Note: the PDK is modified. The flow below ran on ASAP7 with modified .lib files, in which the cells' delays, pin capacitances and power were randomly rescaled. The results are therefore not those of the original ASAP7. The other PDK files (.lef, .gds, wire RC) are unchanged.

$ cat config.mk
export PLATFORM = asap7
export DESIGN_NAME = gt_miss_sequencer_flat
export DESIGN_NICKNAME = d
export VERILOG_FILES = /design/src/rtl/gt_miss_sequencer_if.sv /design/src/rtl/gt_miss_sequencer.sv /design/src/flat_wrapper.sv
export SDC_FILE = /design/constraint.sdc
export NUM_CORES = 1
export LEC_CHECK = 0
export BUFFER_PORTS_ARGS = -buffer_cell BUFx2_ASAP7_75t_R
export CORE_AREA = 1 1 47.7 47.9
export CORNER = TC
export CTS_CLUSTER_DIAMETER = 8
export CTS_CLUSTER_SIZE = 16
export DETAILED_ROUTE_END_ITERATION = 8
export DIE_AREA = 0 0 48.7 48.9
export PLACE_DENSITY_LB_ADDON = 0.08
export SLEW_MARGIN = 5
export SYNTH_ARGS = -nofsm -noshare
export SYNTH_HDL_FRONTEND = slang
export SYNTH_SLANG_ARGS = --single-unit
export TC_NLDM_LIB_FILES = /design/modified/asap7sc7p5t_AO_RVT_TT_nldm_211120.lib /design/modified/asap7sc7p5t_INVBUF_RVT_TT_nldm_220122.lib /design/modified/asap7sc7p5t_OA_RVT_TT_nldm_211120.lib /design/modified/asap7sc7p5t_SIMPLE_RVT_TT_nldm_211120.lib /design/modified/asap7sc7p5t_SEQ_RVT_TT_nldm_220123.lib
$ cat constraint.sdc
# times in ps, capacitances in fF
create_clock -name clk -period 710 [get_ports clk]
set_input_delay 35.5 -clock clk [delete_from_list [all_inputs] [get_ports clk]]
set_output_delay 35.5 -clock clk [all_outputs]
set_load 1 [all_outputs]
$ cat src/rtl/gt_miss_sequencer_if.sv
// CPU, cache, victim-cache and memory signals of the miss sequencer bundled into one interface.
// The master modport is the sequencer; the slave modport is the surrounding system.
interface gt_miss_sequencer_if #(
  parameter int ADDR_W = 32,
  parameter int LINE_W = 256,
  parameter int DATA_W = 8,
  parameter int CNT_W  = 16
);
  logic              cpuReq;
  logic [ADDR_W-1:0] cpuAddr;
  logic              cpuReady;
  logic              cpuValid;
  logic [DATA_W-1:0] cpuData;
  logic              cpuErr;

  logic [ADDR_W-1:0] cacheAddr;
  logic              cacheHit;
  logic [DATA_W-1:0] cacheData;
  logic              cacheEvictValid;
  logic [LINE_W-1:0] cacheEvictData;
  logic              cacheFill;
  logic [LINE_W-1:0] fillData;

  logic              victimLookup;
  logic              victimHit;
  logic [LINE_W-1:0] victimData;
  logic              victimWrite;
  logic [LINE_W-1:0] victimWdata;

  logic              memReq;
  logic [ADDR_W-1:0] memAddr;
  logic              memAck;
  logic [LINE_W-1:0] memData;

  logic [CNT_W-1:0]  hitCount;
  logic [CNT_W-1:0]  missCount;

  modport master (
    input  cpuReq, cpuAddr,
    output cpuReady, cpuValid, cpuData, cpuErr,
    output cacheAddr, cacheFill, fillData,
    input  cacheHit, cacheData, cacheEvictValid, cacheEvictData,
    output victimLookup, victimWrite, victimWdata,
    input  victimHit, victimData,
    output memReq, memAddr,
    input  memAck, memData,
    output hitCount, missCount
  );

  modport slave (
    output cpuReq, cpuAddr,
    input  cpuReady, cpuValid, cpuData, cpuErr,
    input  cacheAddr, cacheFill, fillData,
    output cacheHit, cacheData, cacheEvictValid, cacheEvictData,
    input  victimLookup, victimWrite, victimWdata,
    output victimHit, victimData,
    input  memReq, memAddr,
    output memAck, memData,
    input  hitCount, missCount
  );
endinterface

$ cat src/rtl/gt_miss_sequencer.sv
// Sequences one CPU byte read through the direct-mapped cache, the victim cache and memory,
// filling the cache line on a miss, swapping the evicted line into the victim cache.
module gt_miss_sequencer #(
  parameter int ADDR_W      = 32,
  parameter int LINE_W      = 256,
  parameter int DATA_W      = 8,
  parameter int CNT_W       = 16,
  parameter int MEM_TIMEOUT = 64
) (
  input  logic clk,
  input  logic rst_n,
  gt_miss_sequencer_if.master bus
);

  localparam int OFF_W  = $clog2(LINE_W / 8);
  localparam int WAIT_W = $clog2(MEM_TIMEOUT + 1);

  localparam logic [2:0] IDLE     = 3'd0;
  localparam logic [2:0] LOOKUP   = 3'd1;
  localparam logic [2:0] VICTIM   = 3'd2;
  localparam logic [2:0] MEM_WAIT = 3'd3;
  localparam logic [2:0] FILL     = 3'd4;
  localparam logic [2:0] RESPOND  = 3'd5;

  logic [2:0]        state;
  logic [WAIT_W-1:0] waitCnt;
  logic [ADDR_W-1:0] addrQ;
  logic [ADDR_W-1:0] memAddrQ;
  logic [LINE_W-1:0] fillQ;
  logic [DATA_W-1:0] dataQ;
  logic              errQ;
  logic [CNT_W-1:0]  hitCnt;
  logic [CNT_W-1:0]  missCnt;
  logic [OFF_W-1:0]  byteOff;

  assign byteOff = addrQ[OFF_W-1:0];

  always_ff @(posedge clk or negedge rst_n) begin
    if (!rst_n) begin
      state    <= IDLE;
      waitCnt  <= '0;
      addrQ    <= '0;
      memAddrQ <= '0;
      fillQ    <= '0;
      dataQ    <= '0;
      errQ     <= 1'b0;
      hitCnt   <= '0;
      missCnt  <= '0;
    end else begin
      case (state)
        IDLE: begin
          if (bus.cpuReq) begin
            addrQ <= bus.cpuAddr;
            state <= LOOKUP;
          end
        end
        LOOKUP: begin
          if (bus.cacheHit) begin
            dataQ <= bus.cacheData;
            if (hitCnt != '1) hitCnt <= hitCnt + 1'b1;
            state <= RESPOND;
          end else begin
            if (missCnt != '1) missCnt <= missCnt + 1'b1;
            state <= VICTIM;
          end
        end
        VICTIM: begin
          if (bus.victimHit) begin
            fillQ <= bus.victimData;
            state <= FILL;
          end else begin
            memAddrQ <= {addrQ[ADDR_W-1:OFF_W], {OFF_W{1'b0}}};
            waitCnt  <= '0;
            state    <= MEM_WAIT;
          end
        end
        MEM_WAIT: begin
          // An ack arriving on the final allowed cycle still wins over the timeout.
          if (bus.memAck) begin
            fillQ <= bus.memData;
            state <= FILL;
          end else if (waitCnt == WAIT_W'(MEM_TIMEOUT - 1)) begin
            errQ  <= 1'b1;
            dataQ <= '0;
            state <= RESPOND;
          end else begin
            waitCnt <= waitCnt + 1'b1;
          end
        end
        FILL: begin
          dataQ <= fillQ[int'(byteOff) * 8 +: DATA_W];
          state <= RESPOND;
        end
        RESPOND: begin
          errQ  <= 1'b0;
          state <= IDLE;
        end
        default: state <= IDLE;
      endcase
    end
  end

  assign bus.cpuReady     = (state == IDLE);
  assign bus.cpuValid     = (state == RESPOND);
  assign bus.cpuData      = dataQ;
  assign bus.cpuErr       = errQ;
  assign bus.cacheAddr    = addrQ;
  assign bus.cacheFill    = (state == FILL);
  assign bus.fillData     = fillQ;
  assign bus.victimLookup = (state == VICTIM);
  // The line being overwritten goes to the victim cache in the same cycle as the fill.
  assign bus.victimWrite  = (state == FILL) && bus.cacheEvictValid;
  assign bus.victimWdata  = bus.victimWrite ? bus.cacheEvictData : '0;
  assign bus.memReq       = (state == MEM_WAIT);
  assign bus.memAddr      = memAddrQ;
  assign bus.hitCount     = hitCnt;
  assign bus.missCount    = missCnt;

endmodule

$ cat src/flat_wrapper.sv
// flat-port wrapper written by rule: the top's interface ports become plain ports
module gt_miss_sequencer_flat 
#(
  parameter int ADDR_W      = 32,
  parameter int LINE_W      = 256,
  parameter int DATA_W      = 8,
  parameter int CNT_W       = 16,
  parameter int MEM_TIMEOUT = 64
)
  (clk, rst_n, bus_cpuReq, bus_cpuAddr, bus_cpuReady, bus_cpuValid, bus_cpuData, bus_cpuErr, bus_cacheAddr, bus_cacheFill, bus_fillData, bus_cacheHit, bus_cacheData, bus_cacheEvictValid, bus_cacheEvictData, bus_victimLookup, bus_victimWrite, bus_victimWdata, bus_victimHit, bus_victimData, bus_memReq, bus_memAddr, bus_memAck, bus_memData, bus_hitCount, bus_missCount);
  gt_miss_sequencer_if #(.ADDR_W(ADDR_W), .LINE_W(LINE_W), .DATA_W(DATA_W), .CNT_W(CNT_W)) bus_i ();
  input  logic clk;
  input  logic rst_n;
  input wire logic [$bits(bus_i.cpuReq)-1:0] bus_cpuReq;
  input wire logic [$bits(bus_i.cpuAddr)-1:0] bus_cpuAddr;
  output wire logic [$bits(bus_i.cpuReady)-1:0] bus_cpuReady;
  output wire logic [$bits(bus_i.cpuValid)-1:0] bus_cpuValid;
  output wire logic [$bits(bus_i.cpuData)-1:0] bus_cpuData;
  output wire logic [$bits(bus_i.cpuErr)-1:0] bus_cpuErr;
  output wire logic [$bits(bus_i.cacheAddr)-1:0] bus_cacheAddr;
  output wire logic [$bits(bus_i.cacheFill)-1:0] bus_cacheFill;
  output wire logic [$bits(bus_i.fillData)-1:0] bus_fillData;
  input wire logic [$bits(bus_i.cacheHit)-1:0] bus_cacheHit;
  input wire logic [$bits(bus_i.cacheData)-1:0] bus_cacheData;
  input wire logic [$bits(bus_i.cacheEvictValid)-1:0] bus_cacheEvictValid;
  input wire logic [$bits(bus_i.cacheEvictData)-1:0] bus_cacheEvictData;
  output wire logic [$bits(bus_i.victimLookup)-1:0] bus_victimLookup;
  output wire logic [$bits(bus_i.victimWrite)-1:0] bus_victimWrite;
  output wire logic [$bits(bus_i.victimWdata)-1:0] bus_victimWdata;
  input wire logic [$bits(bus_i.victimHit)-1:0] bus_victimHit;
  input wire logic [$bits(bus_i.victimData)-1:0] bus_victimData;
  output wire logic [$bits(bus_i.memReq)-1:0] bus_memReq;
  output wire logic [$bits(bus_i.memAddr)-1:0] bus_memAddr;
  input wire logic [$bits(bus_i.memAck)-1:0] bus_memAck;
  input wire logic [$bits(bus_i.memData)-1:0] bus_memData;
  output wire logic [$bits(bus_i.hitCount)-1:0] bus_hitCount;
  output wire logic [$bits(bus_i.missCount)-1:0] bus_missCount;
  assign bus_i.cpuReq = bus_cpuReq;
  assign bus_i.cpuAddr = bus_cpuAddr;
  assign bus_cpuReady = bus_i.cpuReady;
  assign bus_cpuValid = bus_i.cpuValid;
  assign bus_cpuData = bus_i.cpuData;
  assign bus_cpuErr = bus_i.cpuErr;
  assign bus_cacheAddr = bus_i.cacheAddr;
  assign bus_cacheFill = bus_i.cacheFill;
  assign bus_fillData = bus_i.fillData;
  assign bus_i.cacheHit = bus_cacheHit;
  assign bus_i.cacheData = bus_cacheData;
  assign bus_i.cacheEvictValid = bus_cacheEvictValid;
  assign bus_i.cacheEvictData = bus_cacheEvictData;
  assign bus_victimLookup = bus_i.victimLookup;
  assign bus_victimWrite = bus_i.victimWrite;
  assign bus_victimWdata = bus_i.victimWdata;
  assign bus_i.victimHit = bus_victimHit;
  assign bus_i.victimData = bus_victimData;
  assign bus_memReq = bus_i.memReq;
  assign bus_memAddr = bus_i.memAddr;
  assign bus_i.memAck = bus_memAck;
  assign bus_i.memData = bus_memData;
  assign bus_hitCount = bus_i.hitCount;
  assign bus_missCount = bus_i.missCount;
  gt_miss_sequencer #(.ADDR_W(ADDR_W), .LINE_W(LINE_W), .DATA_W(DATA_W), .CNT_W(CNT_W), .MEM_TIMEOUT(MEM_TIMEOUT)) u_core (.clk(clk), .rst_n(rst_n), .bus(bus_i));
endmodule
$ cat asap7_excerpts/config.mk
# From asap7/config.mk (excerpt)
# The design's config.mk overrides what is set with ?=.
export DONT_USE_CELLS          = *x1p*_ASAP7* *xp*_ASAP7*
export DONT_USE_CELLS          += SDF* ICG*
export MIN_ROUTING_LAYER       ?= M2
export MIN_CLK_ROUTING_LAYER   ?= M4
export MAX_ROUTING_LAYER       ?= M7
$ cat asap7_excerpts/tech.lef
# From asap7/lef/asap7_tech_1x_201209.lef (excerpt)
LAYER M2
  TYPE ROUTING ;
  DIRECTION HORIZONTAL ;
  WIDTH 0.018 ;
  PITCH 0.045 0.036 ;
END M2
LAYER M3
  TYPE ROUTING ;
  DIRECTION VERTICAL ;
  PITCH 0.036 ;
  WIDTH 0.018 ;
END M3
LAYER M4
  TYPE ROUTING ;
  DIRECTION HORIZONTAL ;
  PITCH 0.048 ;
  WIDTH 0.024 ;
END M4
LAYER M5
  TYPE ROUTING ;
  DIRECTION VERTICAL ;
  PITCH 0.048 ;
  WIDTH 0.024 ;
END M5
LAYER M6
  TYPE ROUTING ;
  DIRECTION HORIZONTAL ;
  PITCH 0.064 ;
  WIDTH 0.032 ;
END M6
LAYER M7
  TYPE ROUTING ;
  DIRECTION VERTICAL ;
  PITCH 0.064 ;
  WIDTH 0.032 ;
  TYPE ROUTING ;
  DIRECTION VERTICAL ;
END M7
# From asap7/lef/asap7sc7p5t_28_R_1x_220121a.lef (excerpt)
SITE asap7sc7p5t
  CLASS CORE ;
  SIZE 0.054 BY 0.270 ;
END asap7sc7p5t
$ cat asap7_excerpts/setRC.tcl
# From asap7/setRC.tcl (excerpt)
# Resistance in kohm and capacitance in fF, per um of wire. Final timing uses extracted values instead.
set_layer_rc -layer M2 -resistance 4.62311E-02 -capacitance 1.84542E-01
set_layer_rc -layer M3 -resistance 3.63251E-02 -capacitance 1.53955E-01
set_layer_rc -layer M4 -resistance 2.03083E-02 -capacitance 1.89434E-01
set_layer_rc -layer M5 -resistance 1.93005E-02 -capacitance 1.71593E-01
set_layer_rc -layer M6 -resistance 1.18619E-02 -capacitance 1.76146E-01
set_layer_rc -layer M7 -resistance 1.25311E-02 -capacitance 1.47030E-01
set_wire_rc -signal -resistance 3.23151E-02 -capacitance 1.73323E-01
set_wire_rc -clock -resistance 5.13971E-02 -capacitance 1.44549E-01
$ cat asap7_excerpts/modified/cells.lib
/* Modified .lib (not the original ASAP7 values) */
/* Excerpt of the modified library that the flow read. It holds, for a selection of cell families,
   the type with the most instances after synthesis of run 1. It also covers part of the worst setup
   path after layout of run 1. Delay tables are given for some arcs of that path, cut to the rows
   and columns near its slews and loads. The other tables are samples, cut to their first index
   points. All files have the units and conditions of the first. Other cells, attributes and tables
   are omitted. */
/* /design/modified/asap7sc7p5t_AO_RVT_TT_nldm_211120.lib (modified) */
library (asap7sc7p5t_AO_RVT_TT_nldm_211120) {
  delay_model : table_lookup;
  capacitive_load_unit (1,ff);
  leakage_power_unit : "1pW";
  time_unit : "1ps";
  voltage_unit : "1V";
  nom_voltage : 0.7;
  lu_table_template (delay_template_7x7_x1) {
    variable_1 : input_net_transition;
    variable_2 : total_output_net_capacitance;
  }
  power_lut_template (power_template_7x7_x1) {
    variable_1 : input_transition_time;
    variable_2 : total_output_net_capacitance;
  }
  cell (AO21x1_ASAP7_75t_R) {
    area : 0.08748;
    leakage_power () {
      value : 59.4532;
    }
    pin (Y) {
      direction : output;
      function : "(A1 * A2) + (B)";
      max_capacitance : 46.08;
      timing () {
        related_pin : "A1";
        timing_sense : positive_unate;
        timing_type : combinational;
        cell_rise (delay_template_7x7_x1) {
          index_1 ("5, 10, 20");
          index_2 ("0.72, 1.44, 2.88");
          values ( \
            "17.5016, 20.9368, 27.1787", \
            "18.6646, 22.098, 28.3343", \
            "20.8007, 24.2378, 30.4868" \
          );
        }
      }
      internal_power () {
        related_pin : "B";
        when : "(!A1 * !A2)";
        rise_power (power_template_7x7_x1) {
          index_1 ("5, 10");
          index_2 ("0.72, 1.44");
          values ( \
            "0.143522, 0.149279", \
            "0.137615, 0.143047" \
          );
        }
      }
    }
    pin (A1) {
      direction : input;
      capacitance : 0.494862;
      rise_capacitance : 0.494862;
      fall_capacitance : 0.487256;
    }
    pin (A2) {
      direction : input;
      capacitance : 0.507318;
      rise_capacitance : 0.507318;
      fall_capacitance : 0.506953;
    }
    pin (B) {
      direction : input;
      capacitance : 0.507956;
      rise_capacitance : 0.502414;
      fall_capacitance : 0.507956;
    }
  }
}
/* /design/modified/asap7sc7p5t_INVBUF_RVT_TT_nldm_220122.lib (modified) */
library (asap7sc7p5t_INVBUF_RVT_TT_nldm_211120) {
  lu_table_template (delay_template_7x7_x1) {
    variable_1 : input_net_transition;
    variable_2 : total_output_net_capacitance;
  }
  cell (BUFx2_ASAP7_75t_R) {
    area : 0.0729;
    leakage_power () {
      value : 91.4054;
    }
    pin (Y) {
      direction : output;
      function : "A";
      max_capacitance : 92.16;
      timing () {
        related_pin : "A";
        timing_sense : positive_unate;
        timing_type : combinational;
        cell_rise (delay_template_7x7_x1) {
          index_1 ("40, 80, 160");
          index_2 ("1.44, 2.88");
          values ( \
            "27.6291, 31.04", \
            "34.9755, 38.488", \
            "44.65, 48.4698" \
          );
        }
      }
    }
    pin (A) {
      direction : input;
      capacitance : 0.480851;
      rise_capacitance : 0.480851;
      fall_capacitance : 0.480807;
    }
  }
  cell (BUFx3_ASAP7_75t_R) {
    area : 0.08748;
    pin (Y) {
      direction : output;
      function : "A";
      max_capacitance : 92.16;
      timing () {
        related_pin : "A";
        timing_sense : positive_unate;
        timing_type : combinational;
        cell_rise (delay_template_7x7_x1) {
          index_1 ("80, 160");
          index_2 ("5.76, 11.52, 23.04, 46.08");
          values ( \
            "39.5581, 47.4627, 62.842, 93.3083", \
            "49.3642, 57.2867, 72.6131, 103.187" \
          );
        }
        cell_fall (delay_template_7x7_x1) {
          index_1 ("10, 20");
          index_2 ("2.88, 5.76, 11.52");
          values ( \
            "20.5664, 24.3236, 30.9962", \
            "24.2364, 27.9728, 34.4761" \
          );
        }
      }
    }
    pin (A) {
      direction : input;
      capacitance : 0.566631;
      rise_capacitance : 0.566631;
      fall_capacitance : 0.566609;
    }
  }
  cell (INVx1_ASAP7_75t_R) {
    area : 0.04374;
    leakage_power () {
      value : 36.3227;
    }
    pin (Y) {
      direction : output;
      function : "!A";
      max_capacitance : 46.08;
      timing () {
        related_pin : "A";
        timing_sense : negative_unate;
        timing_type : combinational;
        cell_fall (delay_template_7x7_x1) {
          index_1 ("40, 80, 160, 320");
          index_2 ("1.44, 2.88, 5.76");
          values ( \
            "20.496, 28.2707, 40.3063", \
            "27.2756, 38.1761, 54.2139", \
            "35.9247, 51.0203, 73.2875", \
            "46.5737, 67.3729, 98.1275" \
          );
        }
      }
    }
    pin (A) {
      direction : input;
      capacitance : 0.595131;
      rise_capacitance : 0.595131;
      fall_capacitance : 0.594861;
    }
  }
}
/* /design/modified/asap7sc7p5t_OA_RVT_TT_nldm_211120.lib (modified) */
library (asap7sc7p5t_OA_RVT_TT_nldm_211120) {
  lu_table_template (delay_template_7x7_x1) {
    variable_1 : input_net_transition;
    variable_2 : total_output_net_capacitance;
  }
  power_lut_template (power_template_7x7_x1) {
    variable_1 : input_transition_time;
    variable_2 : total_output_net_capacitance;
  }
  cell (OA21x2_ASAP7_75t_R) {
    area : 0.10206;
    leakage_power () {
      value : 151.149;
    }
    pin (Y) {
      direction : output;
      function : "(A1 * B) + (A2 * B)";
      max_capacitance : 92.16;
      timing () {
        related_pin : "A1";
        timing_sense : positive_unate;
        timing_type : combinational;
        cell_rise (delay_template_7x7_x1) {
          index_1 ("5, 10");
          index_2 ("1.44, 2.88, 5.76");
          values ( \
            "30.2903, 35.5863, 44.7784", \
            "32.4743, 37.7667, 46.9475" \
          );
        }
      }
      internal_power () {
        related_pin : "B";
        when : "(!A1 * A2)";
        rise_power (power_template_7x7_x1) {
          index_1 ("5, 10");
          index_2 ("1.44, 2.88");
          values ( \
            "0.168199, 0.176327", \
            "0.164614, 0.172497" \
          );
        }
      }
    }
    pin (A1) {
      direction : input;
      capacitance : 0.565778;
      rise_capacitance : 0.558088;
      fall_capacitance : 0.565778;
    }
    pin (A2) {
      direction : input;
      capacitance : 0.596589;
      rise_capacitance : 0.595602;
      fall_capacitance : 0.596589;
    }
    pin (B) {
      direction : input;
      capacitance : 0.584107;
      rise_capacitance : 0.584107;
      fall_capacitance : 0.576413;
    }
  }
}
/* /design/modified/asap7sc7p5t_SIMPLE_RVT_TT_nldm_211120.lib (modified) */
library (asap7sc7p5t_SIMPLE_RVT_TT_nldm_211120) {
  lu_table_template (delay_template_7x7_x1) {
    variable_1 : input_net_transition;
    variable_2 : total_output_net_capacitance;
  }
  cell (AND2x2_ASAP7_75t_R) {
    area : 0.08748;
    leakage_power () {
      value : 88.3737;
    }
    pin (Y) {
      direction : output;
      function : "(A * B)";
      max_capacitance : 92.16;
    }
    pin (A) {
      direction : input;
      capacitance : 0.483326;
      rise_capacitance : 0.483326;
      fall_capacitance : 0.470103;
    }
    pin (B) {
      direction : input;
      capacitance : 0.526322;
      rise_capacitance : 0.526025;
      fall_capacitance : 0.526322;
    }
  }
  cell (AND3x1_ASAP7_75t_R) {
    area : 0.08748;
    pin (Y) {
      direction : output;
      function : "(A * B * C)";
      max_capacitance : 46.08;
      timing () {
        related_pin : "C";
        timing_sense : positive_unate;
        timing_type : combinational;
        cell_rise (delay_template_7x7_x1) {
          index_1 ("40, 80");
          index_2 ("2.88, 5.76, 11.52, 23.04");
          values ( \
            "43.6276, 56.7978, 82.2043, 132.633", \
            "48.7851, 62.2237, 87.7148, 138.176" \
          );
        }
      }
    }
    pin (A) {
      direction : input;
      capacitance : 0.589755;
      rise_capacitance : 0.589102;
      fall_capacitance : 0.589755;
    }
    pin (B) {
      direction : input;
      capacitance : 0.553015;
      rise_capacitance : 0.553015;
      fall_capacitance : 0.541101;
    }
    pin (C) {
      direction : input;
      capacitance : 0.55229;
      rise_capacitance : 0.55229;
      fall_capacitance : 0.539277;
    }
  }
  cell (NAND2x1_ASAP7_75t_R) {
    area : 0.08748;
    leakage_power () {
      value : 53.8289;
    }
    pin (Y) {
      direction : output;
      function : "(!A) + (!B)";
      max_capacitance : 46.08;
      timing () {
        related_pin : "A";
        timing_sense : negative_unate;
        timing_type : combinational;
        cell_rise (delay_template_7x7_x1) {
          index_1 ("5, 10, 20");
          index_2 ("0.72, 1.44, 2.88");
          values ( \
            "16.1883, 20.8124, 29.8316", \
            "18.8643, 23.6402, 32.6293", \
            "24.5711, 29.257, 38.3574" \
          );
        }
      }
    }
    pin (A) {
      direction : input;
      capacitance : 1.01989;
      rise_capacitance : 1.01989;
      fall_capacitance : 0.98259;
    }
    pin (B) {
      direction : input;
      capacitance : 1.02004;
      rise_capacitance : 1.01851;
      fall_capacitance : 1.02004;
    }
  }
  cell (NOR2x1_ASAP7_75t_R) {
    area : 0.08748;
    leakage_power () {
      value : 44.3139;
    }
    pin (Y) {
      direction : output;
      function : "(!A * !B)";
      max_capacitance : 46.08;
      timing () {
        related_pin : "A";
        timing_sense : negative_unate;
        timing_type : combinational;
        cell_rise (delay_template_7x7_x1) {
          index_1 ("5, 10, 20");
          index_2 ("0.72, 1.44");
          values ( \
            "10.7305, 13.9744", \
            "12.469, 15.7384", \
            "15.2291, 18.8672" \
          );
        }
      }
    }
    pin (A) {
      direction : input;
      capacitance : 1.24169;
      rise_capacitance : 1.19504;
      fall_capacitance : 1.24169;
    }
    pin (B) {
      direction : input;
      capacitance : 1.2613;
      rise_capacitance : 1.2613;
      fall_capacitance : 1.25824;
    }
  }
  cell (OR2x2_ASAP7_75t_R) {
    area : 0.08748;
    leakage_power () {
      value : 120.149;
    }
    pin (Y) {
      direction : output;
      function : "(A) + (B)";
      max_capacitance : 92.16;
    }
    pin (A) {
      direction : input;
      capacitance : 0.50165;
      rise_capacitance : 0.490503;
      fall_capacitance : 0.50165;
    }
    pin (B) {
      direction : input;
      capacitance : 0.515556;
      rise_capacitance : 0.515556;
      fall_capacitance : 0.514363;
    }
  }
  cell (OR3x1_ASAP7_75t_R) {
    area : 0.08748;
    pin (Y) {
      direction : output;
      function : "(A) + (B) + (C)";
      max_capacitance : 46.08;
      timing () {
        related_pin : "A";
        timing_sense : positive_unate;
        timing_type : combinational;
        cell_fall (delay_template_7x7_x1) {
          index_1 ("20, 40, 80");
          index_2 ("0.72, 1.44, 2.88");
          values ( \
            "41.2217, 46.2076, 54.4278", \
            "48.8281, 53.9267, 62.2357", \
            "60.1819, 65.4017, 73.9456" \
          );
        }
      }
    }
    pin (A) {
      direction : input;
      capacitance : 0.585594;
      rise_capacitance : 0.585594;
      fall_capacitance : 0.583518;
    }
    pin (B) {
      direction : input;
      capacitance : 0.547531;
      rise_capacitance : 0.536326;
      fall_capacitance : 0.547531;
    }
    pin (C) {
      direction : input;
      capacitance : 0.547815;
      rise_capacitance : 0.535563;
      fall_capacitance : 0.547815;
    }
  }
  cell (TIEHIx1_ASAP7_75t_R) {
    area : 0.04374;
    leakage_power () {
      value : 0.491026;
    }
    pin (H) {
      direction : output;
      function : "1";
    }
  }
  cell (XNOR2x2_ASAP7_75t_R) {
    area : 0.16038;
    leakage_power () {
      value : 108.807;
    }
    pin (Y) {
      direction : output;
      function : "(A * B) + (!A * !B)";
      max_capacitance : 92.16;
      timing () {
        related_pin : "A";
        timing_sense : positive_unate;
        timing_type : combinational;
        when : "B";
        cell_rise (delay_template_7x7_x1) {
          index_1 ("5, 10");
          index_2 ("1.44, 2.88, 5.76");
          values ( \
            "34.6334, 40.4782, 50.5157", \
            "36.4594, 42.3035, 52.343" \
          );
        }
      }
    }
    pin (A) {
      direction : input;
      capacitance : 1.2839;
      rise_capacitance : 1.27828;
      fall_capacitance : 1.2839;
    }
    pin (B) {
      direction : input;
      capacitance : 1.24126;
      rise_capacitance : 1.24126;
      fall_capacitance : 1.10322;
    }
  }
}
/* /design/modified/asap7sc7p5t_SEQ_RVT_TT_nldm_220123.lib (modified) */
library (asap7sc7p5t_SEQ_RVT_TT_nldm_220123) {
  lu_table_template (delay_template_7x7) {
    variable_1 : input_net_transition;
    variable_2 : total_output_net_capacitance;
  }
  power_lut_template (passive_power_template_7x1) {
    variable_1 : input_transition_time;
  }
  cell (DFFASRHQNx1_ASAP7_75t_R) {
    area : 0.37908;
    leakage_power () {
      value : 187.561;
    }
    pin (QN) {
      direction : output;
      function : "IQN";
      max_capacitance : 46.08;
      timing () {
        related_pin : "CLK";
        timing_sense : non_unate;
        timing_type : rising_edge;
        cell_rise (delay_template_7x7) {
          index_1 ("10, 20, 40");
          index_2 ("5.76, 11.52, 23.04");
          values ( \
            "137.425, 178.699, 256.904", \
            "143.135, 184.443, 262.383", \
            "152.618, 193.885, 272.092" \
          );
        }
      }
    }
    pin (CLK) {
      direction : input;
      capacitance : 0.583253;
      rise_capacitance : 0.583253;
      fall_capacitance : 0.580981;
      internal_power () {
        when : "(!D * !RESETN * !SETN * !QN)";
        rise_power (passive_power_template_7x1) {
          index_1 ("5, 10, 20");
          values ( \
            "0.229632, 0.227133, 0.222936" \
          );
        }
      }
    }
    pin (D) {
      direction : input;
      capacitance : 0.707716;
      rise_capacitance : 0.707716;
      fall_capacitance : 0.704031;
    }
    pin (RESETN) {
      direction : input;
      capacitance : 0.932135;
      rise_capacitance : 0.932135;
      fall_capacitance : 0.929028;
    }
    pin (SETN) {
      direction : input;
      capacitance : 1.36011;
      rise_capacitance : 1.35732;
      fall_capacitance : 1.36011;
    }
    ff (IQN,IQNN) {
      clear : "!SETN";
      clocked_on : "CLK";
      next_state : "!D";
      preset : "!RESETN";
    }
  }
}
# results with the modified .lib
## Yosys cells after proc, flatten, opt, wreduce, memory -nomap -nowiden

Cells that the tools add are included.
Widths: inputs -> output; s select.

| storage, ports and cells | value |
|---|---|
| word-level logic and storage cells | 67 |
| memory bits (writable) | 0 |
| bits in registers | 366 |
| memories | 0 |
| bits in latches | 0 |
| bits in read-only memories | 0 |

| operators by class | value |
|---|---|
| div/mod/pow operators | 0 |
| reductions and logical operators | 14 |
| bitwise gates (word level) | 2 |
| shift-type cells | 1 |
| add/sub/neg operators | 3 |
| $lt $le $gt $ge | 0 |
| eq/ne operators | 17 |
| muxes and demuxes | 21 |
| multiply operators | 0 |

Operators with widths:

| operator | number |
|---|---|
| $mux 256 | 3 |
| $pmux 256 s2 | 1 |
| $shiftx 256x9->8 | 1 |
| $add 16x1->16 const B | 2 |
| $ne 16x16->1 const B | 2 |
| $mux 8 | 3 |
| $pmux 8 s3 | 1 |
| $mux 7 | 3 |
| $mux 3 | 5 |
| $pmux 3 s5 | 1 |
| $pmux 7 s2 | 1 |
| $reduce_and 3->1 | 4 |
| $ne 2x2->1 const B | 5 |
| $reduce_and 4->1 | 2 |
| $add 7x1->7 const B | 1 |
| $eq 7x6->1 const B | 1 |
| $eq 3x2->1 const B | 2 |
| $eq 3x3->1 const B | 2 |
| $ne 2x1->1 const B | 3 |
| $reduce_and 2->1 | 3 |
| $reduce_bool 2->1 | 2 |
| $eq 3x1->1 const B | 1 |
| $logic_not 3->1 | 1 |
| $ne 3x1->1 const B | 1 |
| 5 further kinds | 7 |

## Longest topological paths before layout

Gate-level depths: netlist of run 1.

| depth | value |
|---|---|
| word-level depth | 4 |
| depth in mapped cells | 10 |
| mapped depth without buffers | 7 |

## Least setup slack after synthesis of run 1

OpenSTA, ideal clock, no wires.

| timing | value |
|---|---|
| path kind | reg-to-reg |
| start | register u_core.missCnt[7], in the netlist u_core.bus.missCount[7] |
| end | register u_core.missCnt[14], in the netlist u_core.bus.missCount[14] |
| setup slack | 178.0 ps |
| data required time | 668.8 ps |
| data arrival time | 490.8 ps |
| cell stages (with the launch flop) | 7 |
| cell sequence | DFFASRHQNx1 -> OR5x1 -> OR4x1 -> NAND3x2 -> OR5x1 -> OR3x2 -> XNOR2x1 |

| on the way | value |
|---|---|
| word-level cells in the longest chain between the ends | 2 |
| elaborated cells between the ends (all ways) | 3 |
| classes of those cells | add/sub (1); eq/ne (1); reduce/logical (1) |

RTL lines:

| item | line | source |
|---|---|---|
| from (decl) | gt_miss_sequencer.sv:33 | `logic [CNT_W-1:0] missCnt;` |
| from (signal assigned) | gt_miss_sequencer.sv:63 | `if (missCnt != '1) missCnt <= missCnt + 1'b1;` |
| parallel branches: the longest is 2 deep, another holds $add 16x1->16 | n/a |  |

Several ways; the timed one is not identified.
A chain may end at the register's enable or synchronous reset.

## Final worst setup path of run 1

| timing | value |
|---|---|
| start | register u_core.state[0] |
| end | output port bus_victimWdata[224] |

| on the way | value |
|---|---|
| word-level cells in the longest chain between the ends | 3 |

RTL lines:

| item | line | source |
|---|---|---|
| from (decl) | gt_miss_sequencer.sv:25 | `logic [2:0] state;` |
| from (signal assigned) | gt_miss_sequencer.sv:40 | `state <= IDLE;` |
| from (signal assigned) | gt_miss_sequencer.sv:54 | `state <= LOOKUP;` |
| from (signal assigned) | gt_miss_sequencer.sv:61 | `state <= RESPOND;` |
| $eq 3x3->1 | gt_miss_sequencer.sv:112 | `assign bus.victimWrite = (state == FILL) && bus.cacheEvictValid;` |
| $logic_and 1x1->1 | gt_miss_sequencer.sv:112 |  |
| $mux 256 | gt_miss_sequencer.sv:113 | `assign bus.victimWdata = bus.victimWrite ? bus.cacheEvictData : '0;` |
| to (decl) | flat_wrapper.sv:29 | `output wire logic [$bits(bus_i.victimWdata)-1:0] bus_victimWdata;` |

Every way passes these cells.

## Cells and area after synthesis of run 1, for the excerpt's cell types

Instances and area:

| cell | number | total area (µm²) |
|---|---|---|
| INVx1 | 375 | 16.402 |
| DFFASRHQNx1 | 366 | 138.743 |
| AO21x1 | 365 | 31.930 |
| OA21x2 | 298 | 30.414 |
| AND2x2 | 291 | 25.457 |
| OR2x2 | 277 | 24.232 |
| AND3x1 | 268 | 23.445 |
| BUFx2 | 237 | 17.277 |
| NAND2x1 | 118 | 10.323 |
| NOR2x1 | 60 | 5.249 |
| OR3x1 | 24 | 2.100 |
| XNOR2x2 | 19 | 3.047 |
| BUFx3 | 2 | 0.175 |
| TIEHIx1 | 1 | 0.044 |
| types not in the excerpt (17) | 189 | 22.570 |
| total | 2890 | 351.407 |

## Cell delays on the worst setup path of the routed design of run 1

With extracted wires. A load is pins plus wire; the timer also models wire resistance, so a delay can differ from the table's value at that load.

| launch | value |
|---|---|
| path kind | reg-to-output |
| clock arrival at the launching flip-flop | 84.0 ps |

Arc by arc:

| cell | pins | transitions | wire delay to the input (ps) | input transition (ps) | output load (fF) | cell delay (ps) |
|---|---|---|---|---|---|---|
| DFFASRHQNx1 | CLK->QN | rise->rise | 0.0 | 13.6 | 6.45 | 144.2 |
| INVx1 | A->Y | rise->fall | 0.5 | 120.2 | 2.76 | 43.4 |
| OR3x1 | A->Y | fall->fall | 0.2 | 51.2 | 0.74 | 52.2 |
| BUFx3 | A->Y | fall->fall | 0.1 | 19.0 | 7.86 | 29.5 |
| INVx3 | A->Y | fall->rise | 0.3 | 23.5 | 33.27 | 54.5 |
| BUFx3 | A->Y | rise->rise | 16.5 | 136.3 | 15.24 | 58.4 |
| AND3x1 | C->Y | rise->rise | 2.0 | 53.1 | 6.37 | 60.3 |
| BUFx2 | A->Y | rise->rise | 2.1 | 72.6 | 1.24 | 33.1 |

| end of the path | value |
|---|---|
| data arrival time | 581.4 ps |
| data required time | 674.5 ps |
| setup slack | 93.1 ps |

# results with the modified .lib
==> results of run 1 <==
==> kinds of logic after synthesis <==
| family | count (synthesis) |
|---|---|
| compound gates | 794 |
| xor+xnor | 20 |
| buf+inv | 615 |
| simple gates | 1093 |
| other cells | 2 |
| flops | 366 |
==> worst paths after layout <==
path,endpoint,slack (ps),depth (start not counted)
setup reg to reg,u_core.bus.cpuData[7]$_DFFE_PN0P_,121,6
hold / removal,u_core.bus.cacheAddr[9]$_DFFE_PN0P_,4,5
max in group asynchronous,u_core.bus.hitCount[15]$_DFFE_PN0P_,599,6
setup / recovery,bus_victimWdata[224],93,7
hold reg to reg,u_core.waitCnt[5]$_DFFE_PN0P_,99,1
min in group asynchronous,u_core.bus.fillData[177]$_DFFE_PN0P_,10,5
==> critical path, cell delays in order (launching register included) <==
cell	delay (ps)
DFFASRHQNx1	144
INVx1	43
OR3x1	52
BUFx3	30
INVx3	55
BUFx3	58
AND3x1	60
BUFx2	33
==> area by class of cell <==
type | instances | area [µm²] | share of cell area
Tie cell | 371 | 16.2 | 0.0314
Multi-Input combinational cell | 1907 | 179 | 0.346
Clock inverter | 45 | 8.54 | 0.0165
Inverter | 375 | 16.5 | 0.0319
Sequential cell | 366 | 139 | 0.269
Clock buffer | 55 | 23.5 | 0.0455
Timing Repair Buffer | 1631 | 122 | 0.236
Tap cell | 433 | 12.6 | 0.0244
==> synthesized netlist by cell type <==
cell / number
BUFx6f: 1
TIEHIx1: 1
NOR3x1: 2
OR2x2: 277
DFFASRHQNx1: 366
AOI21x1: 1
AND4x1: 9
AOI211x1: 14
AND3x1: 268
AOI22x1: 1
NOR2x1: 60
OAI21x1: 16
BUFx2: 237
OR4x2: 1
OAI22x1: 1
OR4x1: 34
AO22x1: 1
OR3x2: 1
NAND3x2: 1
AND2x2: 291
XNOR2x1: 1
OR5x1: 7
NAND2x1: 118
OA21x2: 298
BUFx3: 2
TIELOx1: 1
INVx1: 375
XNOR2x2: 19
OR3x1: 24
AO21x1: 365
OA211x2: 97
==> per-layer routing <==
layer	part of all wire	global-route usage	up-vias
M7	0	0	-
M6	0	0	0
M5	0.089	0.0535	10
M4	0.10	0.0498	952
M3	0.50	0.232	2243
M2	0.31	0.179	19100
M1	-	-	12700
==> registers in the layout, summed over array words and instances, names as in the netlist <==
register and flops:
u_core.bus.fillData 256, u_core.bus.cacheAddr 32, u_core.bus.memAddr 27, u_core.bus.hitCount 16, u_core.bus.missCount 16, u_core.bus.cpuData 8
u_core.waitCnt 7, u_core.state 3, u_core.bus.cpuErr 1
==> what timing repair did <==
| item | in CTS | in global routing |
|---|---|---|
| endpoints found under the hold margin | 115 | 3 |
| setup buffers | 0 | 0 |
| hold buffers | 129 | 3 |
==> per-stage QoR <==
step	utilization	setup WS (ps)	hold slack [ps]	std cells
after detailed placement	0.218	125	23.0	4951
after CTS	0.237	88.2	0.00563	5180
after global placement	0.218	133	25.1	4951
after floorplan	-	178	-0.477	3259
final	0.237	93.1	4.28	5183
after global routing	0.237	71.3	0.835	5183
==> power breakdown <==
group	internal (µW)	switching, µW	total [µW]
registers	913	204	1120
logic	1430	1290	2720
clock network	975	404	1380
total	3320	1900	5220
==> flow_summary_export.csv, run 1 <==
group,metric,value,unit
outcome,outcome,"complete, no violations",
logic_synthesis,postSynthRegisterBits,366,
detailed_routing,drc,0,
clock_tree,clock_slew_at_the_register_clock_pins_of_the_worst_setup_and_hold_paths,14,ps
global_route,pin_count_of_the_biggest_net_entering_global_routing,112,
place,hpwl,18300,µm
worst_setup_path,worst_setup_path_end_kind,"output port",
die,std_cell_rows,173,
die,i_o_pins,1438,
place,placement.io_buffers,1432,
clock_tree,clockBufferDepth,3,
clock_tree,tritoncts,"done",
timing,timing.clock.skew,14.0,ps
timing,maxClockFrequency,1.62,GHz
logic_synthesis,combinational_family_with_the_most_area_after_synthesis,"simple AND/OR/NAND/NOR gates",
place,gp_congestion,0.657,
hold_path,worstHoldStart,"bus_cpuAddr[9]",
logic_synthesis,synth_top_area_frac,0.395,
detailed_routing,wl_m3,11000,µm
hold_path,timing.hold.worst.class,"input port to flip-flop",
global_route,wire_length_of_the_first_global_routing_pass,28000,µm
timing,final-hold-violation-count,0,
logic_synthesis,postSynthAreaPerCell,0.122,µm²
cells_and_area,antennaDiodeCount,0,
logic_synthesis,synthAdderAreaFrac,0,
worst_setup_path,crit_path_max_fanout,34,
worst_setup_path,cp-start-kind,"flip-flop",
cells_and_area,number_of_fill_cells,10400,
global_route,grt_util_all_layers,0.105,
detailed_routing,detailroute.via_count,35000,
timing,maxSlewHeadroom,0.160,
power_and_ir_drop,design_power_total,5220,µW
die,die_height,48.9,µm
logic_synthesis,synth-simple-area-share,0.276,
place,placed_area,475,µm²
power_and_ir_drop,power_per_cell_area,10100,nW/µm²
die,placeableCoreArea,2180,µm²
timing,maxSlewViolCount,0,
power_and_ir_drop,leak_pwr,0.290,µW
cells_and_area,layout.cell_area.non_filler,516,µm²
detailed_routing,route.layer.m2.wl,6750,µm
worst_setup_path,crit_required,675,ps
worst_setup_path,crit_path_start,"u_core.state[0]$_DFFE_PN0P_",
worst_setup_path,worstReg2RegStart,"u_core.state[2]$_DFFE_PN0P_",
cells_and_area,mostFrequentLayoutCell,"BUFx2",
clock_tree,cts.htree.levels,2,
logic_synthesis,yosysTopAreaCell,"DFFASRHQNx1",
cells_and_area,mostFrequentLayoutCells,"1561 x BUFx2, 376 x INVx1, 366 x DFFASRHQNx1, 366 x TIEHIx1, 365 x AO21x1",
logic_synthesis,yosys_warnings,1,
global_route,number_of_global_route_vias_before_repair,32400,
timing,fin_crit_period,617,ps
power_and_ir_drop,ir_worst_vdd,2.51,mV
clock_tree,insertion_delay_to_the_later_sink_of_the_worst_skew_pair,95,ps
flow_run,timing.max_cap.violations,0,
logic_synthesis,number_of_unique_standard_cell_types_used_by_synthesis,31,
detailed_routing,drtIter0Drc,605,
logic_synthesis,synth.area.top_cells,"DFFASRHQNx1 39%, AO21x1 9.1%, OA21x2 8.7%, AND2x2 7.2%, OR2x2 6.9%",
timing,tightestPinTransition,269,ps
timing,final_setup_vio_count,0,
logic_synthesis,post_synth_xor_area_fraction,0.00917,
detailed_routing,vias_per_cell,6.75,
clock_tree,ctsRootBufferMaster,"BUFx16f",
die,starting_density_of_the_core,0.161,
die,floorplan.die_area,2380,µm²
clock_tree,cts-buffers-inserted,54,
timing,tns,0,ps
detailed_routing,detail_route.wirelength,22000,µm
cells_and_area,finalNetCount,5521,
detailed_routing,drt-wirelength-per-cell,4.24,µm
worst_setup_path,timing_worst_setup_path_type,"flip-flop to output port",
worst_setup_path,worst_ep_arrival_time,581,ps
cells_and_area,syn_to_layout_area_delta,47.0,%
timing,finalCritPeriodShare,0.869,
timing,rsz0062_at_grt,"false",
die,die_x,48.7,µm
cells_and_area,post_route_cells_drive_above_1_share,0.572,
global_route,grt_overflow,0,
detailed_routing,drt_pre_antenna_iters,4,
logic_synthesis,sequential_area_share_after_synthesis,0.395,
clock_tree,number_of_sinks_handled_by_clock_tree_synthesis,366,
detailed_routing,route.m4.wl,2210,µm
detailed_routing,final_antenna_net_count,0,
logic_synthesis,synthesized_area_fraction_occupied_by_ao_oa_aoi_and_oai_cells,0.223,
logic_synthesis,synthesis.area,351,µm²
logic_synthesis,netlist_instances,2890,
No activity file was read; power rests on OpenSTA's default activity.
==> inputs of run 2 (changes only) <==
--- a/config.mk
+++ b/config.mk
@@ -13,5 +13,5 @@
 export DETAILED_ROUTE_END_ITERATION = 8
 export DIE_AREA = 0 0 48.7 48.9
-export PLACE_DENSITY_LB_ADDON = 0.08
+export PLACE_DENSITY = 0.47
 export SLEW_MARGIN = 5
 export SYNTH_ARGS = -nofsm -noshare
==> constraint.sdc (replaced) <==
# times in ps, capacitances in fF
create_clock -name clk -period 710 [get_ports clk]
set_input_delay 35.5 -clock clk [delete_from_list [all_inputs] [get_ports clk]]
set_output_delay 35.5 -clock clk [all_outputs]
set_load 10 [all_outputs]
# results with the modified .lib
==> flow_summary_export.csv, run 2 (synthesized netlist as in run 1, its figures left out) <==
group,metric,value,unit
worst_setup_path,cpPeakStageDelay,101,ps
worst_setup_path,cpMostUsedCell,"BUFx6f",
worst_setup_path,worst_r2r_path_depth,8,
place,placement.io_buffers,1432,
cells_and_area,mostFrequentLayoutCells,"1759 x BUFx2, 372 x INVx1, 366 x DFFASRHQNx1, 366 x TIEHIx1, 365 x AO21x1",
detailed_routing,route.m4.wl,2530,µm
global_route,wire_length_of_the_first_global_routing_pass,28400,µm
place,gp_congestion,0.701,
power_and_ir_drop,ir_worst_vdd,3.97,mV
global_route,number_of_global_route_vias_before_repair,33400,
timing,rsz0062_at_grt,"false",
worst_setup_path,worst_setup_path_end_kind,"output port",
clock_tree,cts.htree.levels,2,
detailed_routing,detail_route.wirelength,22300,µm
detailed_routing,wl_m3,10200,µm
die,floorplan.die_area,2380,µm²
cells_and_area,antennaDiodeCount,0,
clock_tree,ctsRootBufferMaster,"BUFx16f",
clock_tree,tritoncts,"done",
die,die_height,48.9,µm
die,placeableCoreArea,2180,µm²
power_and_ir_drop,total_switching_power,3050,µW
worst_setup_path,worstPathCellList,"BUFx3 -> INVx1 -> OR3x1 -> INVx3 -> BUFx6f -> BUFx6f -> AND3x1 -> BUFx2",
die,starting_density_of_the_core,0.161,
global_route,pin_count_of_the_biggest_net_entering_global_routing,131,
power_and_ir_drop,power.internal,3240,µW
hold_path,timing.hold.worst.class,"input port to flip-flop",
detailed_routing,drt_pre_antenna_iters,4,
timing,tightestPinTransition,290,ps
cells_and_area,largest_reg_flops,256,
clock_tree,cts-buffers-inserted,47,
worst_setup_path,crit_path_top_delay_cell,"DFFASRHQNx1",
worst_setup_path,crit_required,675,ps
timing,fin_crit_period,648,ps
place,hpwl,18800,µm
timing,finalCritPeriodShare,0.913,
timing,maxClockFrequency,1.54,GHz
die,std_cell_rows,173,
clock_tree,clock_slew_at_the_register_clock_pins_of_the_worst_setup_and_hold_paths,13,ps
detailed_routing,drt-wirelength-per-cell,4.15,µm
outcome,outcome,"complete, no violations",
detailed_routing,vias_per_cell,6.95,
power_and_ir_drop,power.switching_fraction,0.484,
timing,maxSlewHeadroom,0.0927,
timing,maxSlewViolCount,0,
power_and_ir_drop,seq_power_share,0.176,
timing,final_setup_vio_count,0,
cells_and_area,finalNetCount,5714,
cells_and_area,post_layout_nonfiller_instances,5369,
cells_and_area,mostFrequentLayoutCell,"BUFx2",
die,i_o_pins,1438,
global_route,grt_overflow,0,
cells_and_area,post_route_cells_drive_above_1_share,0.589,
place,dp_cells,4946,
worst_setup_path,timing_worst_setup_path_type,"flip-flop to output port",
worst_setup_path,cp-start-kind,"flip-flop",
hold_path,holdPathStages,4,
clock_tree,clockBufferDepth,3,
power_and_ir_drop,power_per_cell_area,11900,nW/µm²
worst_setup_path,worst_ep_arrival_time,613,ps
cells_and_area,number_of_fill_cells,10100,
detailed_routing,final_antenna_net_count,0,
power_and_ir_drop,combPwrFrac,0.623,
global_route,grt_util_all_layers,0.107,
power_and_ir_drop,leak_pwr,0.297,µW
timing,final-hold-violation-count,0,
detailed_routing,drc,0,
clock_tree,number_of_sinks_handled_by_clock_tree_synthesis,366,
flow_run,timing.max_cap.violations,0,
cells_and_area,syn_to_layout_area_delta,50.5,%
detailed_routing,detailroute.via_count,37300,
timing,tns,0,ps
detailed_routing,route.layer.m2.wl,7160,µm
power_and_ir_drop,power.share.clock,0.201,
die,die_x,48.7,µm
detailed_routing,drtIter0Drc,809,
cells_and_area,post-route-util,0.243,
timing,timing.clock.skew,11.4,ps
clock_tree,insertion_delay_to_the_later_sink_of_the_worst_skew_pair,92,ps
worst_setup_path,crit_path_max_fanout,77,
[run 2: changes by cell type in the layout (fill, tap and decap cells not counted), sizes merged]
cell / previous run / this run
BUF: 1686 / 1879
CKINVDC: 20 / 22
INV: 400 / 391
[run 2: cell type report]
type                            instances  area (µm²)  share of cell area
Multi-Input combinational cell       1907         179               0.338
Sequential cell                       366         139               0.262
Timing Repair Buffer                 1831         136               0.258
Clock buffer                           48        20.4              0.0386
Inverter                              375        16.5              0.0312
Tie cell                              371        16.2              0.0307
Tap cell                              433        12.6              0.0239
Clock inverter                         38        9.37              0.0177
[run 2: what timing repair did]
| item | CTS | global route |
|---|---|---|
| endpoints found under the setup margin | 0 | 76 |
| hold endpoints to repair | 318 | 0 |
| hold buffers | 330 | 0 |
| setup buffers | 0 | 5 |
[run 2: metrics by stage]
step | worst slack (ps) | cell area (µm²) | power [µW] | hold slack (ps)
after floorplan | 176 | 368 | 4010 | -0.477
after global placement | 116 | 474 | 4970 | 29.1
after detailed placement | 110 | 474 | 4970 | 30.1
after CTS | 9.97 | 528 | 6320 | 0.0584
after global routing | 34.0 | 529 | 6470 | 4.20
final | 62.0 | 529 | 6290 | 11.9
[run 2: routing by layer]
| layer | vias to the layer above | track usage | share of wire |
|---|---|---|---|
| M1 | 13000 | - | - |
| M2 | 20400 | 0.198 | 0.32 |
| M3 | 2900 | 0.213 | 0.46 |
| M4 | 1000 | 0.0523 | 0.11 |
| M5 | 20 | 0.0614 | 0.10 |
| M6 | 16 | 0.000128 | 0.00013 |
| M7 | - | 0.00378 | 0.0041 |
[run 2: final timing paths]
path | from | slack [ps] | to
max in group asynchronous | rst_n | 558 | u_core.bus.fillData[245]$_DFFE_PN0P_
setup / recovery | u_core.state[1]$_DFFE_PN0P_ | 62 | bus_victimWdata[48]
hold / removal | bus_cacheData[1] | 12 | u_core.bus.cpuData[1]$_DFFE_PN0P_
setup reg to reg | u_core.state[2]$_DFFE_PN0P_ | 120 | u_core.bus.fillData[57]$_DFFE_PN0P_
min in group asynchronous | rst_n | 22 | u_core.bus.fillData[218]$_DFFE_PN0P_
hold reg to reg | u_core.waitCnt[5]$_DFFE_PN0P_ | 103 | u_core.waitCnt[5]$_DFFE_PN0P_
[run 2: power by group through the flow]
stage          registers (µW)  clock network [µW]  logic, µW
5_1_grt                  1120                1300       4050
4_1_cts                  1110                1270       3940
6_report                 1100                1260       3920
3_3_place_gp             1120                   0       3850
2_1_floorplan            1070                   0       2930
3_5_place_dp             1120                   0       3850
[run 2: critical path: cells and delay by family (launching register included)]
kind	cells	cell delay, ps
buffers and inverters	6	266
flip-flops	1	101
AND/OR/NAND/NOR	2	115
==> inputs of run 3 (changes only) <==
Settings changed: BUFFER_PORTS_ARGS -buffer_cell BUFx2_ASAP7_75t_R to -buffer_cell BUFx4_ASAP7_75t_R, CTS_CLUSTER_DIAMETER 8 to default.
# results with the modified .lib
==> flow_summary_export.csv, run 3 (synthesized netlist as in run 1, its figures left out) <==
group,metric,value,unit
place,placement.io_buffers,1432,
cells_and_area,mostFrequentLayoutCells,"1430 x BUFx4, 377 x INVx1, 366 x DFFASRHQNx1, 366 x TIEHIx1, 365 x AO21x1",
timing,maxSlewHeadroom,0.0857,
place,dp_cells,4938,
clock_tree,tritoncts,"done",
place,hpwl,19300,µm
timing,tns,0,ps
cells_and_area,mostFrequentLayoutCell,"BUFx4",
global_route,m4_usage_grt,0.0516,
detailed_routing,vias_per_cell,7.06,
timing,final_setup_vio_count,0,
worst_setup_path,worst_setup_path_end_kind,"output port",
worst_setup_path,worstPathCellList,"INVx1 -> OR3x1 -> INVx3 -> BUFx6f -> BUFx6f -> AND3x1 -> BUFx4",
timing,maxClockFrequency,1.47,GHz
cells_and_area,antennaDiodeCount,0,
detailed_routing,drt-wirelength-per-cell,4.43,µm
timing,fin_crit_period,680,ps
cells_and_area,largest_reg_flops,256,
worst_setup_path,worst_r2r_path_depth,7,
outcome,outcome,"complete, no violations",
cells_and_area,post_layout_nonfiller_instances,5162,
clock_tree,insertion_delay_to_the_later_sink_of_the_worst_skew_pair,95,ps
worst_setup_path,crit_path_max_fanout,69,
detailed_routing,detailroute.via_count,36500,
global_route,wire_length_of_the_first_global_routing_pass,28900,µm
global_route,grt_overflow,0,
timing,rsz0062_at_grt,"false",
worst_setup_path,cpPeakStageDelay,146,ps
die,die_height,48.9,µm
clock_tree,cts-buffers-inserted,29,
worst_setup_path,timing_worst_setup_path_type,"flip-flop to output port",
cells_and_area,finalNetCount,5528,
clock_tree,clock_slew_at_the_register_clock_pins_of_the_worst_setup_and_hold_paths,16,ps
die,i_o_pins,1438,
worst_setup_path,crit_required,675,ps
detailed_routing,drtIter0Drc,854,
clock_tree,cts.htree.levels,1,
timing,timing.clock.skew,14.5,ps
worst_setup_path,worst_ep_arrival_time,644,ps
global_route,grt_busiest_layer,"M3",
worst_setup_path,cpMostUsedCell,"BUFx6f",
hold_path,timing.hold.worst.class,"input port to async pin",
detailed_routing,drc,0,
detailed_routing,final_antenna_net_count,0,
global_route,number_of_global_route_vias_before_repair,32600,
worst_setup_path,rrSetupSlack,100,ps
timing,maxSlewViolCount,0,
cells_and_area,multi_input_comb_area,179,µm²
cells_and_area,number_of_fill_cells,10000,
place,gp_congestion,0.737,
power_and_ir_drop,ir_worst_vdd,3.35,mV
cells_and_area,post_route_cells_drive_above_1_share,0.569,
power_and_ir_drop,power_per_cell_area,11300,nW/µm²
clock_tree,clockBufferDepth,3,
worst_setup_path,cp-start-kind,"flip-flop",
power_and_ir_drop,leak_pwr,0.333,µW
clock_tree,ctsRootBufferMaster,"BUFx16f",
worst_setup_path,cp_num_buf_inv,5,
flow_run,timing.max_cap.violations,0,
cells_and_area,ff_latch_area,139,µm²
worst_setup_path,crit_path_top_delay_cell,"DFFASRHQNx1",
detailed_routing,detail_route.wirelength,22900,µm
cells_and_area,syn_to_layout_area_delta,54.4,%
detailed_routing,drt_pre_antenna_iters,4,
global_route,m2_global_route_usage,0.203,
die,floorplan.die_area,2380,µm²
die,std_cell_rows,173,
die,die_x,48.7,µm
die,placeableCoreArea,2180,µm²
die,starting_density_of_the_core,0.161,
global_route,grt.m3_usage,0.217,
timing,tightestPinTransition,293,ps
worst_setup_path,crit_family,"buffers and inverters",
timing,finalCritPeriodShare,0.957,
timing,final-hold-violation-count,0,
global_route,pin_count_of_the_biggest_net_entering_global_routing,112,
global_route,grt_util_all_layers,0.110,
worst_setup_path,crit_reg_reg_endpoint,"u_core.bus.fillData[210]$_DFFE_PN0P_",
worst_setup_path,worstSetupPathDepth,7,
clock_tree,number_of_sinks_handled_by_clock_tree_synthesis,366,
worst_setup_path,worstReg2RegStart,"u_core.state[2]$_DFFE_PN0P_",
[run 3: worst max-delay path by stage]
stage / startpoint / endpoint
final: u_core.state[0]$_DFFE_PN0P_ / bus_victimWdata[50]
after CTS: u_core.state[1]$_DFFE_PN0P_ / bus_victimWdata[50]
after global placement: u_core.state[1]$_DFFE_PN0P_ / u_core.bus.cpuData[7]$_DFFE_PN0P_
after detailed placement: u_core.state[1]$_DFFE_PN0P_ / u_core.bus.cpuData[7]$_DFFE_PN0P_
after global routing: u_core.state[0]$_DFFE_PN0P_ / bus_victimWdata[50]
after floorplan: u_core.bus.missCount[7]$_DFFE_PN0P_ / u_core.bus.missCount[14]$_DFFE_PN0P_
[run 3: report_power, final]
| part | switching [µW] | total (µW) | internal, µW |
|---|---|---|---|
| clock network | 288 | 787 | 499 |
| logic | 2450 | 4220 | 1770 |
| registers | 208 | 1120 | 911 |
[run 3: stage by stage]
| stage | total power (µW) | area, µm² | hold slack [ps] | setup slack [ps] | utilization |
|---|---|---|---|---|---|
| after global routing | 6310 | 543 | 4.91 | 1.33 | 0.249 |
| after CTS | 6170 | 542 | 0.0841 | 23.2 | 0.249 |
| final | 6130 | 543 | 12.5 | 30.4 | 0.249 |
| after floorplan | 4010 | 368 | -0.477 | 176 | - |
| after detailed placement | 5320 | 515 | 24.9 | 116 | 0.236 |
| after global placement | 5330 | 515 | 24.4 | 117 | 0.236 |
[run 3: worst min-delay path, stage by stage]
cell	delay [ps]
BUFx2	13
BUFx2	15
BUFx2	16
BUFx12	22
BUFx3	55
[run 3: final cells by class]
| cell class | instances | area share |
|---|---|---|
| inverters | 375 | 0.0304 |
| repair buffers | 1663 | 0.305 |
| tie cells | 371 | 0.0299 |
| multi-input cells | 1907 | 0.329 |
| well taps | 433 | 0.0233 |
| clock inverters | 18 | 0.00344 |
| clock buffers | 29 | 0.0227 |
| flip-flops and latches | 366 | 0.256 |
[run 3: timing repair]
action	4_1_cts	5_1_grt
hold buffers	174	0
setup buffers	0	2
endpoints found under the hold margin	270	0
setup endpoints to repair	0	7
[run 3: layer usage]
layer | up-vias | wire [µm]
M1 | 12700 | -
M2 | 20200 | 7480
M3 | 2631 | 10400
M4 | 944 | 2420
M5 | 20 | 2450
M6 | 12 | 19
M7 | - | 56
